## src/rtl/sparse_mask_walk_scheduler_if.sv

```systemverilog
// Bitmask-in / beat-out handshake bundle for sparse_mask_walk_scheduler.
// slave = scheduler side, master = producer/consumer side.
interface sparse_mask_walk_scheduler_if #(
  parameter int MASK_WIDTH = 8,
  parameter int IDX_WIDTH  = 4,
  parameter int TAG_WIDTH  = 8
);
  logic                  in_valid;
  logic                  in_ready;
  logic [MASK_WIDTH-1:0] in_mask;
  logic [TAG_WIDTH-1:0]  in_tag;
  logic                  out_valid;
  logic                  out_ready;
  logic [IDX_WIDTH-1:0]  out_index;
  logic [IDX_WIDTH-1:0]  out_zero_run;
  logic [TAG_WIDTH-1:0]  out_tag;
  logic                  out_last;
  logic                  out_empty;

  modport slave (
    input  in_valid, in_mask, in_tag, out_ready,
    output in_ready, out_valid, out_index,
    output out_zero_run, out_tag, out_last,
    output out_empty
  );

  modport master (
    output in_valid, in_mask, in_tag, out_ready,
    input  in_ready, out_valid, out_index,
    input  out_zero_run, out_tag, out_last,
    input  out_empty
  );
endinterface

```

## src/rtl/sparse_mask_walk_scheduler.sv

```systemverilog
// Walks a sparse-weight bitmask LSB first, one beat per set bit.
// SPARSE_MASK_WALK_B2B_EN: accept next mask alongside the final beat.
module sparse_mask_walk_scheduler #(
  parameter int MASK_WIDTH = 8,
  parameter int IDX_WIDTH  = 4,
  parameter int TAG_WIDTH  = 8
) (
  input  logic i_clock,
  input  logic i_reset,
  sparse_mask_walk_scheduler_if.slave bus,
  output logic o_busy
);
  typedef enum logic {
    S_IDLE,
    S_WALK
  } state_t;

  state_t                r_state;
  logic [MASK_WIDTH-1:0] r_rem_mask;
  logic [IDX_WIDTH-1:0]  r_prev_pos;
  logic                  r_out_valid;
  logic [IDX_WIDTH-1:0]  r_out_index;
  logic [IDX_WIDTH-1:0]  r_out_zero_run;
  logic [TAG_WIDTH-1:0]  r_out_tag;
  logic                  r_out_last;
  logic                  r_out_empty;

  logic                  w_in_ready;
  logic                  w_accept;
  logic                  w_fire;
  logic                  w_load;
  logic [MASK_WIDTH-1:0] w_enc_mask;
  logic [MASK_WIDTH-1:0] w_clr_mask;
  logic [IDX_WIDTH-1:0]  w_enc_prev;
  logic [IDX_WIDTH-1:0]  w_p;
  logic [IDX_WIDTH-1:0]  w_run;
  logic                  w_found;
  logic                  w_last;

  assign w_fire = r_out_valid & bus.out_ready;

`ifdef SPARSE_MASK_WALK_B2B_EN
  assign w_in_ready = (r_state == S_IDLE) |
                      ((r_state == S_WALK) & w_fire & r_out_last);
`else
  assign w_in_ready = (r_state == S_IDLE);
`endif

  assign w_accept = bus.in_valid & w_in_ready;
  assign w_load   = w_accept | (w_fire & ~r_out_last);

  // rem_mask and prev_pos already describe the state after the shown beat
  always_comb begin
    w_enc_mask = w_accept ? bus.in_mask : r_rem_mask;
    w_enc_prev = w_accept ? '0 : r_prev_pos;
    w_clr_mask = w_enc_mask;
    w_p        = IDX_WIDTH'(MASK_WIDTH);
    w_found    = 1'b0;
    w_last     = 1'b1;
    for (int i = 0; i < MASK_WIDTH; i++) begin
      if (w_enc_mask[i]) begin
        if (!w_found) begin
          w_p           = IDX_WIDTH'(i);
          w_clr_mask[i] = 1'b0;
        end else begin
          w_last = 1'b0;
        end
        w_found = 1'b1;
      end
    end
  end

  assign w_run = w_p - w_enc_prev;

  always_ff @(posedge i_clock) begin
    if (i_reset) begin
      r_state        <= S_IDLE;
      r_rem_mask     <= '0;
      r_prev_pos     <= '0;
      r_out_valid    <= 1'b0;
      r_out_index    <= '0;
      r_out_zero_run <= '0;
      r_out_tag      <= '0;
      r_out_last     <= 1'b0;
      r_out_empty    <= 1'b0;
    end else begin
      if (w_load) begin
        r_out_valid    <= 1'b1;
        r_out_index    <= w_p;
        r_out_zero_run <= w_run;
        r_out_last     <= w_last;
        r_out_empty    <= ~w_found;
        r_rem_mask     <= w_clr_mask;
        r_prev_pos     <= w_p + IDX_WIDTH'(1);
      end
      if (w_accept) begin
        r_out_tag <= bus.in_tag;
        r_state   <= S_WALK;
      end else if (w_fire && r_out_last) begin
        r_out_valid <= 1'b0;
        r_state     <= S_IDLE;
      end
    end
  end

  assign bus.in_ready     = w_in_ready;
  assign bus.out_valid    = r_out_valid;
  assign bus.out_index    = r_out_index;
  assign bus.out_zero_run = r_out_zero_run;
  assign bus.out_tag      = r_out_tag;
  assign bus.out_last     = r_out_last;
  assign bus.out_empty    = r_out_empty;
  assign o_busy           = (r_state != S_IDLE);
endmodule

```

## src/flat_wrapper.sv

```systemverilog
// flat-port wrapper written by rule: the top's interface ports become plain ports
module sparse_mask_walk_scheduler_flat 
#(
  parameter int MASK_WIDTH = 8,
  parameter int IDX_WIDTH  = 4,
  parameter int TAG_WIDTH  = 8
)
  (i_clock, i_reset, o_busy, bus_in_valid, bus_in_mask, bus_in_tag, bus_out_ready, bus_in_ready, bus_out_valid, bus_out_index, bus_out_zero_run, bus_out_tag, bus_out_last, bus_out_empty);
  sparse_mask_walk_scheduler_if #(.MASK_WIDTH(MASK_WIDTH), .IDX_WIDTH(IDX_WIDTH), .TAG_WIDTH(TAG_WIDTH)) bus_i ();
  input  logic i_clock;
  input  logic i_reset;
  output logic o_busy;
  input wire logic [$bits(bus_i.in_valid)-1:0] bus_in_valid;
  input wire logic [$bits(bus_i.in_mask)-1:0] bus_in_mask;
  input wire logic [$bits(bus_i.in_tag)-1:0] bus_in_tag;
  input wire logic [$bits(bus_i.out_ready)-1:0] bus_out_ready;
  output wire logic [$bits(bus_i.in_ready)-1:0] bus_in_ready;
  output wire logic [$bits(bus_i.out_valid)-1:0] bus_out_valid;
  output wire logic [$bits(bus_i.out_index)-1:0] bus_out_index;
  output wire logic [$bits(bus_i.out_zero_run)-1:0] bus_out_zero_run;
  output wire logic [$bits(bus_i.out_tag)-1:0] bus_out_tag;
  output wire logic [$bits(bus_i.out_last)-1:0] bus_out_last;
  output wire logic [$bits(bus_i.out_empty)-1:0] bus_out_empty;
  assign bus_i.in_valid = bus_in_valid;
  assign bus_i.in_mask = bus_in_mask;
  assign bus_i.in_tag = bus_in_tag;
  assign bus_i.out_ready = bus_out_ready;
  assign bus_in_ready = bus_i.in_ready;
  assign bus_out_valid = bus_i.out_valid;
  assign bus_out_index = bus_i.out_index;
  assign bus_out_zero_run = bus_i.out_zero_run;
  assign bus_out_tag = bus_i.out_tag;
  assign bus_out_last = bus_i.out_last;
  assign bus_out_empty = bus_i.out_empty;
  sparse_mask_walk_scheduler #(.MASK_WIDTH(MASK_WIDTH), .IDX_WIDTH(IDX_WIDTH), .TAG_WIDTH(TAG_WIDTH)) u_core (.i_clock(i_clock), .i_reset(i_reset), .bus(bus_i), .o_busy(o_busy));
endmodule
```

## config.mk

```make
export PLATFORM = ihp-sg13g2
export DESIGN_NAME = sparse_mask_walk_scheduler_flat
export DESIGN_NICKNAME = d
export VERILOG_FILES = /design/src/rtl/sparse_mask_walk_scheduler_if.sv /design/src/rtl/sparse_mask_walk_scheduler.sv /design/src/flat_wrapper.sv
export SDC_FILE = /design/constraint.sdc
export NUM_CORES = 1
export LEC_CHECK = 0
export ABC_AREA = 1
export BUFFER_PORTS_ARGS = -buffer_cell sg13g2_buf_2
export CAP_MARGIN = 5
export CORE_AREA = 18 18 102 105
export DETAILED_ROUTE_END_ITERATION = 6
export DIE_AREA = 0 0 120 123
export PLACE_DENSITY = 0.71
export SYNTH_ARGS = -nofsm -noshare
export SYNTH_HDL_FRONTEND = slang
export SYNTH_SLANG_ARGS = --single-unit
```

## constraint.sdc

```tcl
create_clock -name i_clock -period 3.1 [get_ports i_clock]
set_input_delay 0.155 -clock i_clock [delete_from_list [all_inputs] [get_ports i_clock]]
set_output_delay 0.155 -clock i_clock [all_outputs]
set_load 0.01 [all_outputs]
```

==> summary.txt, run 1 <==
Status
  • Status: finished clean

Floorplan
  • Std cell rows: 22
  • Die Area: 0.01476 sq mm
  • Die height: approximately 120 um
  • Initial Utilization: between 40 and 50%
  • IO Count: a little over 40
  • Die width: ~120 um
  • N_taps: 0
  • Core ar.: between 0.006 and 0.007 sq mm

STA
  • RSZ-0062 raised after global routing: no
  • TNS Setup: 0 ns
  • Min Hold Slack: roughly 0.11 ns
  • Number of max-fanout violations in the final report: 0
  • Hold Fails Final Rpt: 0
  • Max Clk Rate: 509.6 MHz
  • Worst Tran Pin Value: roughly 0.22 ns
  • Slew margin rel.: about nine tenths
  • Minimum clock period after layout: between 1.5 and 2 ns
  • Period utilization: about 63%
  • Setup violators final: 0
  • Clk_skew: 0.006021 ns
  • Final slew viol count: 0

Hold path
  • Hold Startpoint: i_reset
  • Worst Hold Path EP: u_core.bus.out_last$_SDFFE_PP0P_
  • Hold path cells: 2
  • Hold WC Path Type: primary input to flip-flop

Detailed routing
  • DR vias: approximately 1500
  • Final ANT Viol Nets: 0
  • Metal3 WL: ~2600 um
  • Post-DR vias/cell: 5.056
  • Detailed-route wire length per cell: roughly 18 um
  • DRT iter0 DRCs: between 100 and 150
  • First-pass DRT Iterations: 4
  • Wl on Metal2: between 2000 and 3000 um
  • Metal4 wire length: 187 um
  • Drt total wl: between 5000 and 6000 um
  • DRC viols: 0

Clock network
  • Hold Buf Count CTS: 0
  • Postcts setup bufs: 0
  • Max H-tree Level: 3
  • Clock slew at reported path FFs: roughly 0.04 ns
  • Clk root buf: buf_4
  • # clock sinks: 30
  • CTS tree: built
  • Maximum clock path buffer count: 2
  • Worst-Skew Late Latency: between 0.2 and 0.25 ns
  • Cts bufs inserted: 9
  • CTS-repair resized insts: 0

Yosys
  • Post-synthesis simple-gate area fraction: roughly 23%
  • Top-area cell type share of the netlist area: between 40% and 50%
  • Sequential area share after synthesis: a little under half
  • Synth warn: 1
  • Post-Syn Area: 0.003068 sq mm
  • #FFs+latches synth: 30
  • Largest family of logic cells by synthesized area: simple AND/OR/NAND/NOR gates
  • Compound-Gate Fraction of Synth Area: 17.68%
  • Mux share of post-synthesis cell area: 0%
  • Syn_area_per_cell: 13.82 sq um
  • Post-synthesis xor/xnor area fraction: 3.312%
  • Post-synth top cells: nand2_1, a21oi_1, dfrbpq_1
  • Mapped Cells: approximately 220
  • Yosys top cell by area: dfrbpq_1
  • Dominant synthesized flop cell: dfrbpq_1
  • Synth area leaders: dfrbpq_1, nand2_1, a21oi_1
  • Count leader, synth: nand2_1
  • Cell variety after synth: 23

Layout
  • Final Cell Area: about 0.0038 sq mm
  • Diode count: 0
  • Layout cell share with drive strength beyond 1: between 10% and 20%
  • Total Nets Final: about 330
  • Fillers: 444
  • Synth-to-Final Area Change: 23.71%

Flow run
  • Max cap viols: 0

Placement
  • Gpl congestion: 0.4618
  • Post-DP HPWL: 4507 um
  • Placed cell area: approximately 0.0037 sq mm
  • PortBufs: 40

Setup path
  • Slowest cell on crit path: dfrbpq_1
  • R2R Path End: u_core.bus.out_last$_SDFFE_PP0P_
  • Worst EP required: around 3.2 ns
  • CP most frequent cell: nand2_1
  • CP bufs+invs: 5
  • Crit. End Element: flip-flop
  • Worst path top cell family by delay: simple AND/OR/NAND/NOR gates
  • Reg2reg start: u_core.o_busy$_SDFFE_PP0P_
  • Cell Chain, Critical Path: inv_8 -> nand2_2 -> buf_1 -> buf_1 -> buf_1 -> nand2b_1 -> o21ai_1 -> nand2_1 -> nor2_1 -> nor2_1 -> inv_1 -> nand3_1 -> nand2_1 -> nand2_1 -> nand2_1 -> nand2_1 -> nand2_1 -> nand2_2 -> a21oi_2
  • CP Class: flip-flop to flip-flop
  • Worst-case reg-to-reg path depth: 19
  • Critical Path Fanout Max: 7
  • Arrival time at the worst endpoint: ~2.1 ns
  • Max stage delay on crit path: 0.27 ns
  • R2R setup slack: about 1.1 ns
  • CP startpoint kind: flip-flop

Power
  • Total net switching power: ~0.21 mW
  • Pleak: a little over 200 nW
  • Design Power: 0.9654 mW
  • Switching Fraction: about 22%
  • P_int: around 0.75 mW
  • VDD IR max: ~3.0 mV
  • Combinational share of power: 18.4%
  • Sequential power share: between 60% and 70%
  • Pwr dens: 254.3 mW/mm^2
  • Clock power frac: between 20% and 30%

Global route
  • Total track usage: under 10%
  • Vias in the first global route: between 1500 and 2000
  • First-pass GRT wire length: 9187 um
  • Largest net degree at the start of global routing: 9
  • Initial antenna violation count: 0
  • Total grt overflow: 0
-- worst max-delay path by stage --
stage,startpoint,end,slack (ns),cells past startpoint
2_1_floorplan,u_core.o_busy$_SDFFE_PP0P_,u_core.bus.out_last$_SDFFE_PP0P_,1.63,16
3_3_place_gp,u_core.o_busy$_SDFFE_PP0P_,u_core.bus.out_zero_run[3]$_SDFFE_PP0P_,1.27,19
3_5_place_dp,u_core.o_busy$_SDFFE_PP0P_,u_core.bus.out_zero_run[3]$_SDFFE_PP0P_,1.20,19
4_1_cts,u_core.o_busy$_SDFFE_PP0P_,u_core.bus.out_last$_SDFFE_PP0P_,1.17,19
5_1_grt,u_core.o_busy$_SDFFE_PP0P_,u_core.bus.out_zero_run[3]$_SDFFE_PP0P_,0.94,19
6_report,u_core.o_busy$_SDFFE_PP0P_,u_core.bus.out_last$_SDFFE_PP0P_,1.14,19
-- sequential cells by signal (all words and copies together) (netlist names) --
signal / count
u_core.bus.out_tag: 8
u_core.r_prev_pos: 4
u_core.bus.out_last: 1
u_core.bus.out_valid: 1
u_core.o_busy: 1
u_core.r_rem_mask: 7
u_core.bus.out_index: 3
u_core.bus.out_zero_run: 4
u_core.bus.out_empty: 1
-- logic make-up (layout without fill, tap and decap cells) --
logic type,count (synthesis),after routing
simple gates,86,86
flops,30,30
xor+xnor,7,7
compound gates,59,59
other cells,1,30
buf+inv,39,93
-- layer usage --
metal   global-route usage (%)  vias up  part of all wire (%)
Metal3                   9.393       27                    47
Metal2                   13.42      642                    50
Metal4                  0.1240        0                   3.4
Metal5                       0        -                     0
Metal1                       -      873                     -
-- power by group through the flow --
| stage | Clock (mW) | Combinational (mW) | Sequential, mW |
|---|---|---|---|
| CTS | 0.208 | 0.179 | 0.588 |
| floorplan | 0 | 0.117 | 0.596 |
| detailed placement | 0 | 0.177 | 0.593 |
| global placement | 0 | 0.176 | 0.593 |
| global route | 0.224 | 0.204 | 0.591 |
| finish | 0.201 | 0.177 | 0.587 |
-- through the flow --
step	std cells	worst slack [ns]	utilization, %
after floorplan	251	1.629	-
after global placement	294	1.266	52.61
after detailed placement	294	1.202	52.61
after CTS	305	1.169	54.65
after global routing	305	0.9395	54.65
final	305	1.138	54.65
-- final cells by class --
class                      instances  area, sq um  area share, %
multi-input combinational        152         1341          35.33
inverter                          30        176.0          4.637
sequential                        30         1470          38.72
clock buffer                       9        130.6          3.442
timing repair buffer              52        450.0          11.85
tie                               30        217.7          5.736
clock inverter                     2        10.89         0.2868
-- cells in the final DEF, fill, tap and decap left out, types with 2 or more instances in the layout --
cell	n
nand2_2	4
nand4_1	2
xnor2_1	6
tiehi	30
nor2_2	2
dfrbpq_1	30
buf_2	40
a21oi_1	30
nand3_1	9
buf_1	12
inv_1	31
and2_1	3
nor2b_1	2
nor2_1	13
buf_4	9
o21ai_1	27
nand2_1	43
nand2b_1	7
No activity file was read; power rests on OpenSTA's default activity.
==> run 2, diff against run 1 <==
clock period = 1.9 ns   (was 3.1 ns; I/O delays follow)
==> run 2 against run 1 <==
  * Flip-flop and latch count stayed put
  * Critical endpoint is now u_core.bus.out_zero_run[3]$_SDFFE_PP0P_
  * Non-clock buffer count grew 1
  * Sequential power is 63% higher
  * Register-to-register slack got worse by 0.90 ns
  * Die area stayed put
  * Maximum frequency grew 18%
==> summary.txt, run 2 (synthesis results as in run 1) <==
Placement
  • Post-DP HPWL: approximately 4600 um
  • PortBufs: 40
  • Gpl congestion: between 0.4 and 0.5

Global route
  • Total track usage: under 10%
  • Global Route Metal2 Usage: 13.58%
  • First-pass GRT wire length: slightly above 9000 um
  • Initial antenna violation count: 0
  • Total grt overflow: 0
  • Metal3 Usage GRT: ~9.3%
  • Largest net degree at the start of global routing: 9
  • Vias in the first global route: roughly 1600
  • Grt Metal4 use: 0%
  • Most used routing layer: Metal2

Clock network
  • Maximum clock path buffer count: 2
  • CTS-repair resized insts: 0
  • Cts bufs inserted: 9
  • Clock slew at reported path FFs: around 0.040 ns
  • CTS tree: built
  • Hold Buf Count CTS: 0
  • # clock sinks: 30
  • Max H-tree Level: 3
  • Worst-Skew Late Latency: approximately 0.22 ns
  • Clk root buf: buf_4
  • Postcts setup bufs: 0

Power
  • VDD IR max: ~4.3 mV
  • Pleak: 207.9 nW
  • Pwr dens: 416.1 mW/mm^2
  • Design Power: 1.585 mW

Layout
  • Multi-input gate area: 0.001341 sq mm
  • Fillers: around 430
  • Total Nets Final: between 300 and 400
  • Layout cell share with drive strength beyond 1: 19.61%
  • Diode count: 0
  • Sequential cell area: between 0.001 and 0.0015 sq mm
  • Synth-to-Final Area Change: 24.13%
  • Commonest non-fill, non-tap cells in the layout: nand2_1, buf_2, inv_1
  • Max reg flops: 8

Setup path
  • Crit. End Element: flip-flop
  • Critical Path Fanout Max: 8
  • CP startpoint kind: flip-flop
  • Reg2reg start: u_core.o_busy$_SDFFE_PP0P_
  • Worst setup path start: u_core.o_busy$_SDFFE_PP0P_
  • CP Class: flip-flop to flip-flop
  • Arrival time at the worst endpoint: around 1.8 ns
  • Worst EP required: between 1.5 and 2 ns

Detailed routing
  • Post-DR vias/cell: 4.974
  • Final ANT Viol Nets: 0
  • DRC viols: 0
  • First-pass DRT Iterations: 4
  • DRT iter0 DRCs: 76
  • DR vias: about 1500
  • Drt total wl: between 5000 and 6000 um
  • Detailed-route wire length per cell: about 19 um

STA
  • Number of max-fanout violations in the final report: 0
  • Slew margin rel.: 89.52%
  • Hold Fails Final Rpt: 0
  • Worst Tran Pin Value: roughly 0.26 ns
  • RSZ-0062 raised after global routing: no
  • Max Clk Rate: approximately 600 MHz
  • Final slew viol count: 0
  • Setup violators final: 0
  • Minimum clock period after layout: roughly 1.7 ns
  • Period utilization: approximately 88%
  • TNS Setup: 0 ns
  • Clk_skew: about 0.0064 ns

Flow run
  • Max cap viols: 0

Floorplan
  • IO Count: just over 40
  • Die Area: approximately 0.015 sq mm
  • Core ar.: around 0.0069 sq mm
  • N_taps: 0
  • Initial Utilization: between 40% and 50%
  • Die height: 123 um
  • Std cell rows: 22
  • Die width: roughly 120 um

Hold path
  • Hold WC Path Type: primary input to flip-flop
  • Hold Startpoint: i_reset

Status
  • Status: finished clean
[run 2: critical path, cell delays in order (launching register included)]
cell and delay [ns]:
dfrbpq_1 0.25, inv_8 0.04, nand2_2 0.10, buf_2 0.14, nand2_2 0.04, nand3_1 0.14
nor2_2 0.15, inv_1 0.08, nor2_1 0.14, xor2_1 0.17, nand2_1 0.08, nand2_1 0.05
nor2_1 0.04, nor2_1 0.06, a21oi_1 0.07
[run 2: layout make-up]
type | count | area share [%]
clock buffer | 9 | 3.430
clock inverter | 2 | 0.2859
inverter | 30 | 4.621
multi-input combinational | 152 | 35.21
sequential | 30 | 38.59
tie | 30 | 5.717
timing repair buffer | 53 | 12.15
[run 2: per-layer routing]
layer   wire length, um  share of wire [%]
Metal2             2984                 52
Metal3             2658                 47
Metal4               56               0.98
Metal5                0                  0
[run 2: report_power, final]
group / switching [mW] / total, mW / internal (mW)
Clock: 0.157 / 0.333 / 0.176
Combinational: 0.173 / 0.293 / 0.120
Sequential: 0.0238 / 0.959 / 0.935
Total: 0.354 / 1.58 / 1.23
[run 2: metrics by stage]
| stage | worst slack [ns] | util (%) | instances | hold WS (ns) | instance area [sq um] |
|---|---|---|---|---|---|
| after floorplan | 0.4288 | - | 251 | 0.1449 | 3279 |
| after global placement | 0.2931 | 52.59 | 293 | 0.2749 | 3652 |
| after detailed placement | 0.2151 | 52.59 | 293 | 0.2752 | 3652 |
| after CTS | 0.1973 | 54.62 | 304 | 0.04040 | 3794 |
| after global routing | 0.04176 | 54.83 | 306 | 0.03979 | 3808 |
| final | 0.2358 | 54.83 | 306 | 0.04346 | 3808 |
[run 2: final timing paths]
kind | endpoint | slack (ns) | cells past startpoint
worst max-delay path | u_core.bus.out_zero_run[3]$_SDFFE_PP0P_ | 0.24 | 14
worst min-delay path | u_core.bus.out_last$_SDFFE_PP0P_ | 0.04 | 2
worst max register to register | u_core.bus.out_zero_run[3]$_SDFFE_PP0P_ | 0.24 | 14
worst min register to register | u_core.bus.out_tag[0]$_SDFFE_PP0P_ | 0.29 | 2
==> run 3, diff against run 2 <==
CORE_AREA = 20 20 96 99   (was 18 18 102 105)
DIE_AREA = 0 0 116 119   (was 0 0 120 123)
PLACE_DENSITY = 0.84   (was 0.71)
==> run 3 against run 2 <==
  * Power down 0.24%
  * Cell area down 0.14%
  * Worst setup slack got worse by 0.032 ns
  * Largest cell class unchanged
  * Flip-flop and latch count unchanged
  * Largest power group unchanged
  * Sequential share of layout area up 0.055 points
==> summary.txt, run 3 (synthesis results as in run 1) <==
Status
  • Status: finished clean

Floorplan
  • Die height: 119 um
  • Die Area: roughly 0.014 sq mm
  • Initial Utilization: 53.51%
  • Std cell rows: 20
  • N_taps: 0
  • Core ar.: roughly 0.0057 sq mm
  • Die width: approximately 120 um
  • IO Count: slightly above 40

STA
  • Number of max-fanout violations in the final report: 0
  • Max Clk Rate: between 500 and 600 MHz
  • TNS Setup: 0 ns
  • Slew margin rel.: between 90% and 100%
  • RSZ-0062 raised after global routing: no
  • Final slew viol count: 0
  • Min Hold Slack: roughly 0.054 ns
  • Worst Tran Pin Value: roughly 0.19 ns
  • Clk_skew: 0.006833 ns
  • Setup violators final: 0
  • Period utilization: between 80% and 90%
  • Hold Fails Final Rpt: 0
  • Minimum clock period after layout: ~1.7 ns

Global route
  • Total track usage: approximately 6.4%
  • Vias in the first global route: ~1700
  • Initial antenna violation count: 0
  • Largest net degree at the start of global routing: 9
  • Total grt overflow: 0
  • First-pass GRT wire length: roughly 9700 um

Setup path
  • Arrival time at the worst endpoint: 1.80 ns
  • Critical Path Fanout Max: 7
  • R2R setup slack: roughly 0.20 ns
  • Reg2reg start: u_core.o_busy$_SDFFE_PP0P_
  • Crit. End Element: flip-flop
  • R2R Path End: u_core.bus.out_last$_SDFFE_PP0P_
  • Worst-case reg-to-reg path depth: 17
  • Worst EP required: roughly 2.0 ns
  • CP Class: flip-flop to flip-flop
  • CP startpoint kind: flip-flop

Detailed routing
  • Detailed-route wire length per cell: roughly 19 um
  • Drt total wl: 5866 um
  • Post-DR vias/cell: 5.176
  • DRT iter0 DRCs: 83
  • Final ANT Viol Nets: 0
  • DRC viols: 0
  • First-pass DRT Iterations: 4
  • DR vias: roughly 1600

Layout
  • Synth-to-Final Area Change: 23.95%
  • Sequential cell area: approximately 0.0015 sq mm
  • Layout cell share with drive strength beyond 1: about a fifth
  • Max reg flops: 8
  • Multi-input gate area: about 0.0013 sq mm
  • Diode count: 0
  • Fillers: between 300 and 400
  • Commonest non-fill, non-tap cells in the layout: nand2_1, buf_2, inv_1
  • Total Nets Final: approximately 330
  • Commonest non-fill, non-tap cell in the layout: nand2_1

Hold path
  • Worst Hold Path EP: u_core.bus.out_last$_SDFFE_PP0P_
  • Hold path cells: 2
  • Hold Startpoint: i_reset
  • Hold WC Path Type: primary input to flip-flop

Power
  • VDD IR max: 5.261 mV
  • Pwr dens: 415.7 mW/mm^2
  • Pleak: around 130 nW

Clock network
  • Postcts setup bufs: 0
  • Clock slew at reported path FFs: 0.04 ns
  • Maximum clock path buffer count: 2
  • CTS tree: built
  • CTS-repair resized insts: 0
  • Hold Buf Count CTS: 0
  • # clock sinks: 30
  • Max H-tree Level: 3
  • Cts bufs inserted: 9
  • Clk root buf: buf_4
  • Worst-Skew Late Latency: around 0.22 ns

Placement
  • Post-DP HPWL: about 4700 um
  • PortBufs: 40
  • Gpl congestion: approximately 0.54

Flow run
  • Max cap viols: 0
-- run 3: area by class of cell --
class                   count  area share (%)
flip-flops and latches     30           38.64
tie cells                  30           5.725
clock buffers               9           3.435
clock inverters             2          0.2863
inverters                  30           4.628
multi-input cells         152           35.26
repair buffers             53           12.02
-- run 3: where the power goes --
part           internal (mW)  switching, mW
Clock                  0.176          0.152
Sequential             0.935         0.0230
Combinational          0.118          0.177
-- run 3: per-layer routing --
layer   vias up  GRT usage [%]  wire, um
Metal5        -              0         0
Metal4        0              0       223
Metal3       35          9.396      2532
Metal2      679          17.21      3109
Metal1      870              -         -
-- run 3: per-stage QoR --
stage | instances | utilization (%) | total power [mW] | area, sq um | setup slack [ns]
2_1_floorplan | 251 | - | 1.163 | 3279 | 0.4288
3_3_place_gp | 294 | 63.73 | 1.252 | 3654 | 0.3171
3_5_place_dp | 294 | 63.73 | 1.259 | 3654 | 0.1917
4_1_cts | 305 | 66.20 | 1.590 | 3796 | 0.1748
5_1_grt | 306 | 66.33 | 1.664 | 3803 | 0.04568
6_report | 306 | 66.33 | 1.581 | 3803 | 0.2035
-- run 3: how the worst max path moves through the flow --
stage                                              endpoint  cells after the start  slack [ns]                        from
global route               u_core.bus.out_last$_SDFFE_PP0P_                     17        0.05  u_core.o_busy$_SDFFE_PP0P_
floorplan                  u_core.bus.out_last$_SDFFE_PP0P_                     16        0.43  u_core.o_busy$_SDFFE_PP0P_
global placement    u_core.bus.out_zero_run[3]$_SDFFE_PP0P_                     17        0.32  u_core.o_busy$_SDFFE_PP0P_
finish                     u_core.bus.out_last$_SDFFE_PP0P_                     17        0.20  u_core.o_busy$_SDFFE_PP0P_
detailed placement         u_core.bus.out_last$_SDFFE_PP0P_                     17        0.19  u_core.o_busy$_SDFFE_PP0P_
CTS                        u_core.bus.out_last$_SDFFE_PP0P_                     17        0.17  u_core.o_busy$_SDFFE_PP0P_
-- run 3: critical path, cell delays in order, from the launching register on --
cell      delay [ns]
dfrbpq_1        0.27
inv_8           0.05
nand2_2         0.08
buf_1           0.12
nand2b_1        0.07
nand2_1         0.05
nand2_1         0.10
nor2b_1         0.11
nand3_1         0.17
nand3_1         0.11
nand3_1         0.11
nand2_1         0.05
nand2_1         0.05
nand2_1         0.04
nand2_1         0.05
nand2_1         0.04
nand2_2         0.05
a21oi_2         0.06
